--- src/rtl/latch_bank_wr_ctrl.sv ---
// Write sequencer and two-client round-robin arbiter for a bank of
// high-transparent D latches. Each write runs setup -> open -> hold so that
// LAT_D is never changing while any latch enable is high.
module latch_bank_wr_ctrl #(
  parameter int WIDTH = 8,
  parameter int DEPTH = 4,
  parameter int AW    = 2
) (
  input  logic             CLK,
  input  logic             RST,
  input  logic             REQ0,
  input  logic [AW-1:0]    ADDR0,
  input  logic [WIDTH-1:0] DIN0,
  input  logic             REQ1,
  input  logic [AW-1:0]    ADDR1,
  input  logic [WIDTH-1:0] DIN1,
  output logic             DONE0,
  output logic             DONE1,
  output logic [DEPTH-1:0] LAT_EN,
  output logic [WIDTH-1:0] LAT_D,
  output logic             BUSY
);

  localparam int unsigned DEPTH_U = DEPTH;

  typedef enum logic [1:0] {
    IDLE  = 2'd0,
    SETUP = 2'd1,
    OPEN  = 2'd2,
    HOLD  = 2'd3
  } state_t;

  state_t           state_q,  state_d;
  logic [AW-1:0]    addr_q,   addr_d;
  logic [WIDTH-1:0] lat_d_q,  lat_d_d;
  logic [DEPTH-1:0] lat_en_q, lat_en_d;
  logic             done0_q,  done0_d;
  logic             done1_q,  done1_d;
  logic             busy_q,   busy_d;
  logic             gnt_q,    gnt_d;   // client owning the write in flight
  logic             last_q,   last_d;  // client served most recently

  // Next-state and next-output computation; every output is a flop so the
  // values below take effect one edge later, giving the setup/open/hold spacing.
  always_comb begin
    logic win;
    state_d  = state_q;
    addr_d   = addr_q;
    lat_d_d  = lat_d_q;
    lat_en_d = '0;
    done0_d  = 1'b0;
    done1_d  = 1'b0;
    busy_d   = busy_q;
    gnt_d    = gnt_q;
    last_d   = last_q;
    win      = 1'b0;

    case (state_q)
      IDLE: begin
        if (REQ0 || REQ1) begin
          // Tie goes to whoever was not served last; a lone request always wins.
          if (REQ0 && REQ1) win = ~last_q;
          else              win = REQ1;
          gnt_d   = win;
          addr_d  = win ? ADDR1 : ADDR0;
          lat_d_d = win ? DIN1  : DIN0;
          busy_d  = 1'b1;
          state_d = SETUP;
        end
      end
      SETUP: begin
        // Out-of-range addresses match no bit, so the write is silently dropped.
        for (int unsigned i = 0; i < DEPTH_U; i++) begin
          lat_en_d[i] = (32'(addr_q) == i);
        end
        state_d = OPEN;
      end
      OPEN: begin
        done0_d = ~gnt_q;
        done1_d = gnt_q;
        last_d  = gnt_q;
        state_d = HOLD;
      end
      HOLD: begin
        busy_d  = 1'b0;
        state_d = IDLE;
      end
      default: begin
        busy_d  = 1'b0;
        state_d = IDLE;
      end
    endcase
  end

  // State and output registers; reset closes every latch immediately.
  always_ff @(posedge CLK or posedge RST) begin
    if (RST) begin
      state_q  <= IDLE;
      addr_q   <= '0;
      lat_d_q  <= '0;
      lat_en_q <= '0;
      done0_q  <= 1'b0;
      done1_q  <= 1'b0;
      busy_q   <= 1'b0;
      gnt_q    <= 1'b0;
      last_q   <= 1'b1;
    end else begin
      state_q  <= state_d;
      addr_q   <= addr_d;
      lat_d_q  <= lat_d_d;
      lat_en_q <= lat_en_d;
      done0_q  <= done0_d;
      done1_q  <= done1_d;
      busy_q   <= busy_d;
      gnt_q    <= gnt_d;
      last_q   <= last_d;
    end
  end

  assign DONE0  = done0_q;
  assign DONE1  = done1_q;
  assign LAT_EN = lat_en_q;
  assign LAT_D  = lat_d_q;
  assign BUSY   = busy_q;

endmodule

--- config.mk ---
export PLATFORM = asap7
export DESIGN_NAME = latch_bank_wr_ctrl
export DESIGN_NICKNAME = d
export VERILOG_FILES = /design/src/rtl/latch_bank_wr_ctrl.sv
export SDC_FILE = /design/constraint.sdc
export NUM_CORES = 1
export LEC_CHECK = 0
export ABC_CLOCK_PERIOD_IN_PS = 310
export BUFFER_PORTS_ARGS = -buffer_cell BUFx2_ASAP7_75t_R
export CORE_MARGIN = 3
export CORE_UTILIZATION = 50
export CORNER = TC
export DETAILED_ROUTE_END_ITERATION = 8
export GPL_TIMING_DRIVEN = 0
export PLACE_DENSITY = 0.79
export SYNTH_ARGS = -nofsm -noshare
export SYNTH_HDL_FRONTEND = slang
export SYNTH_SLANG_ARGS = --single-unit
--- constraint.sdc ---
# times in ps, capacitances in fF
create_clock -name CLK -period 310 [get_ports CLK]
set_input_delay 62 -clock CLK [delete_from_list [all_inputs] [get_ports CLK]]
set_output_delay 62 -clock CLK [all_outputs]
set_load 0.5 [all_outputs]
* Word-level counts from Yosys, hierarchy flattened
Cells that the tools add are included.
** Cells by class
- Eq/ne operators :: 7
- Multiplexer cells :: 12
- Bitwise logic cells :: 2
- Reductions and logical operators :: 7
** Operators by type and width (count)
- equality test 2 bit, second input constant :: 4
- two-way mux 8 bit :: 1
- case mux 2 bit (4 select lines) :: 1
- two-way mux 1 bit :: 6
- equality test 2 x 1 -> 1 bit, second input constant :: 2
- logical NOT 2 bit :: 2
- two-way mux 2 bit :: 2
- two-way mux 4 bit :: 1
- AND reduction 2 bit :: 2
- != test 2 bit, second input constant :: 1
- NOT 1 bit :: 2
- case mux 1 bit (2 select lines) :: 1
- nonzero test 2 bit :: 1
- logical AND 1 bit :: 1
- logical OR 1 bit :: 1
** Storage, ports and cells
- Register bits after elaboration :: 21
- Bits of input ports :: 24
- Logic and storage cells :: 37

* Depth between registers and ports, before layout
- Depth after elaboration :: 5
- Gate-level depth with buffers :: 5
- Depth with buffers taken out :: 4

* Worst setup path before layout
Ideal clock, no wire load.
- Path kind :: input-to-reg
- Start :: in REQ0
- End :: reg lat_d_q[0] (netlist: LAT_D[0])
- Data arrival time :: 170.7 ps
- Data required time :: 281.5 ps
- Slack :: 110.8 ps
- Cell stages on the path :: 5
- Cells stage by stage :: OR2x2 NAND3x2 BUFx12f AOI21x1 AOI22x1
** On the way
- Word-level cells in the longest chain between the ends :: 5
- Elaborated cells between the ends (all ways) :: 7
- Classes of those cells :: mux (4); reduce/logical (3)
** RTL lines
- start, declared :: RTL line 11 : input logic REQ0,
- logical AND 1 bit :: RTL line 62 : if (REQ0 && REQ1) win = ~last_q;
- two-way mux 1 bit :: RTL line 62
- two-way mux 1 bit :: RTL line 60 : if (REQ0 || REQ1) begin
- two-way mux 1 bit :: RTL line 58 : case (state_q)
- two-way mux 8 bit :: RTL line 66 : lat_d_d = win ? DIN1 : DIN0;
- end signal, assigned :: RTL line 110 : lat_d_q <= lat_d_d;
- end, declared :: RTL line 35 : logic [WIDTH-1:0] lat_d_q, lat_d_d;
Several ways; a longest one is shown, not always the timed one. The select of a mux whose other input is x is not followed.
A chain may end at the register's enable or synchronous reset.

* Worst setup path in the final report
- Start :: reg lat_d_q[0] (netlist: LAT_D[0])
- End :: out LAT_D[0]
** RTL lines
- end, declared :: RTL line 20 : output logic [WIDTH-1:0] LAT_D,
No word-level cell between the ends.

==> out/qor.csv <==
metric,value,unit
nets,183,
critPathCaptureType,output pin,
cpPeakStageDelay,72,ps
final_estimated_routing_congestion_in_global_placement,0.467,
cts_tree,built,
cts.hold.buffers_added,0,
fin_worst_skew,4.86,ps
post_synth_most_frequent_cells,"DFFASRHQNx1_ASAP7_75t_R (21), INVx1_ASAP7_75t_R (21), NAND2x1_ASAP7_75t_R (13)",
cts_repair_resize_count,0,
die_width,11.5,um
std_cell_rows,19,
drt-vias-per-instance,5.28,
synth_top_cell_by_area,DFFASRHQNx1_ASAP7_75t_R,
critical-path-top-delay-family,flip-flops,
floorplan.die_area,132,um^2
drcViolationCount,0,
reg2reg_to,LAT_D[2],
leakage,0.0123,uW
drt_iter0_drc,16,
worstSkewPairLatency,47,ps
synth.top_cells.by_area,"DFFASRHQNx1_ASAP7_75t_R (53%), AOI22x1_ASAP7_75t_R (9.7%), AOI21x1_ASAP7_75t_R (8.5%), NAND2x1_ASAP7_75t_R (7.5%), INVx1_ASAP7_75t_R (6.1%)",
cts_buffer_depth,2,
clk_root_buffer_cell,BUFx2_ASAP7_75t_R,
netlist_instances,96,
ant_nets,0,
detailroute.wirelength.m3,147,um
status,finished clean,
max-slew-margin-rel,0.438,
path_buf_inv,2,
grt_pass1_vias,1122,
worst_path_max_delay_cell,DFFASRHQNx1_ASAP7_75t_R,
criticalPathCategory,flop to output pin,
numCtsBuffers,3,
rr_startpoint,state_q[1],
tritoncts_num_sinks,21,
regToRegSetupSlack,101,ps
cts.clk_slew.worst_paths,35,ps
drt-pass1-iter-count,2,
port_buffers,38,
gr-total-overflow,0,
post_synthesis_area_per_instance,0.157,um^2
wl_per_cell,1.71,um
timing.critical_path.arrival,152,ps
power.density_cell_area,18100,mW/mm^2
min_period,214,ps
route.vias.total,1034,
synth.yosys.seq_area_share,0.528,
fraction_of_layout_instances_using_a_drive_strength_above_1,0.329,
grt_pass1_wl,528,um
worst_setup_path_start_kind,flop,
dp_worst_setup_slack,81.2,ps
whs_endpoint,LAT_D[5],
wl_m4,59,um
path_cells,"INVx1, BUFx2",
worst_reg2reg_path_depth,4,
synth-async-reset-ratio,1.00,
max_freq,4680,MHz
global_route.usage.total,0.0314,
ios,39,
drt-m2-wl,89,um
vdd_ir_drop_max,9550,uV
setup_viol,0,
cp.required,248,ps
place.detailed.hpwl,294,um
maxCapViolCount,0,
holdCritPathClass,primary input to flop,
crit_cells,2,
finalMaxSlewViolations,0,
area_delta_synth_final,33.5,%
worst_pin_slew,180,ps
routed_wl,336,um
antennaDiodeCount,0,
floorplan_die_height,11.5,um
yosys_register_bits,21,
count_of_synthesis_stage_warnings_from_yosys,1,
worst_hold_startpoint,DIN0[5],
initial_utilization,0.539,
hold_violations,0,
synth.top_cell.area_share,0.528,
ctsHtreeMaxLevel,1,
setup_total_negative_slack,0,ps
synth.distinct_cells,18,
core_area,28.0,um^2
worstHoldPathCells,3,
ys_flop_type,DFFASRHQNx1_ASAP7_75t_R,
filler_cell_count_in_the_final_layout,171,
rsz0062_at_grt,false,
setup_ws,96.2,ps
postLayoutCoreUtil,0.719,
cts_setup_buffers,0,
final_period_util,0.690,
pin_count_of_the_biggest_net_entering_global_routing,22,
syn_area,15.1,um^2
crit_fanout,2,
[layer usage]
layer	track usage	part of all wire	vias to the layer above
M7	0	0	-
M5	0.0243	0.12	0
M2	0.0443	0.26	548
M3	0.0571	0.44	56
M1	-	-	406
M4	0.0324	0.18	24
M6	0	0	0
[area by class of cell]
class                   count  area (um^2)  area share
multi-input cells          49         5.58       0.278
tie cells                  21        0.919      0.0457
plain buffers               4        0.569      0.0283
well taps                  38         1.11      0.0551
repair buffers             38         2.77       0.138
inverters                  21        0.919      0.0457
clock buffers               4        0.292      0.0145
flip-flops and latches     21         7.96       0.396
[sequential cells by signal (all words and copies together), names as in the netlist]
name and cells:
LAT_EN 4, last_q 1, DONE0 1, gnt_q 1, DONE1 1, addr_q 2
LAT_D 8, BUSY 1, state_q 2
[tightest hold or removal path: stages]
cell and delay (ps):
BUFx2_ASAP7_75t_R 15, NAND2x1_ASAP7_75t_R 12, AOI22x1_ASAP7_75t_R 11
[kinds of logic (layout without fill, tap and decap cells)]
family          Yosys count  after routing  share of synthesized area
buf+inv                  25             67                     0.0986
other cells               1             21                    0.00290
flops                    21             21                      0.528
xor+xnor                  1              1                     0.0106
simple gates             22             22                      0.142
compound gates           26             26                      0.218
[power by group]
part	internal (uW)	total (uW)	switching [uW]
clock	13.2	36.3	23.1
combinational	81.4	168	86.7
sequential	130	160	29.5
[through the flow]
stage / cell area, um^2 / std cells / power (uW) / hold slack (ps)
6_report: 20.1 / 196 / 364 / 33.1
5_1_grt: 20.1 / 196 / 383 / 30.3
4_1_cts: 20.1 / 196 / 370 / 32.6
3_5_place_dp: 19.8 / 192 / 335 / 57.8
3_3_place_gp: 19.8 / 192 / 331 / 56.6
2_1_floorplan: 16.0 / 116 / 285 / 55.0
[layout by cell type, fill, tap and decap left out]
cell | netlist | layout
BUFx3_ASAP7_75t_R | 1 | 1
OA21x2_ASAP7_75t_R | 3 | 3
BUFx12f_ASAP7_75t_R | 1 | 1
OR4x1_ASAP7_75t_R | 1 | 1
AOI21x1_ASAP7_75t_R | 11 | 11
TIEHIx1_ASAP7_75t_R | 1 | 21
BUFx2_ASAP7_75t_R | 1 | 43
XOR2x2_ASAP7_75t_R | 1 | 1
AND3x1_ASAP7_75t_R | 4 | 4
BUFx6f_ASAP7_75t_R | 1 | 1
NAND2x1_ASAP7_75t_R | 13 | 13
OAI21x1_ASAP7_75t_R | 2 | 2
AOI22x1_ASAP7_75t_R | 10 | 10
NAND3x2_ASAP7_75t_R | 1 | 1
OR2x2_ASAP7_75t_R | 1 | 1
DFFASRHQNx1_ASAP7_75t_R | 21 | 21
INVx1_ASAP7_75t_R | 21 | 21
NOR2x1_ASAP7_75t_R | 2 | 2
[worst max-delay path by stage]
stage / from / endpoint / slack (ps)
detailed placement: REQ1 / LAT_D[7] / 81
global route: LAT_D[4] / LAT_D[4] / 87
global placement: REQ1 / LAT_D[1] / 82
finish: LAT_D[0] / LAT_D[0] / 96
floorplan: REQ0 / LAT_D[0] / 111
CTS: LAT_D[0] / LAT_D[0] / 95
Note: power is estimated with default switching activity, not from simulation.
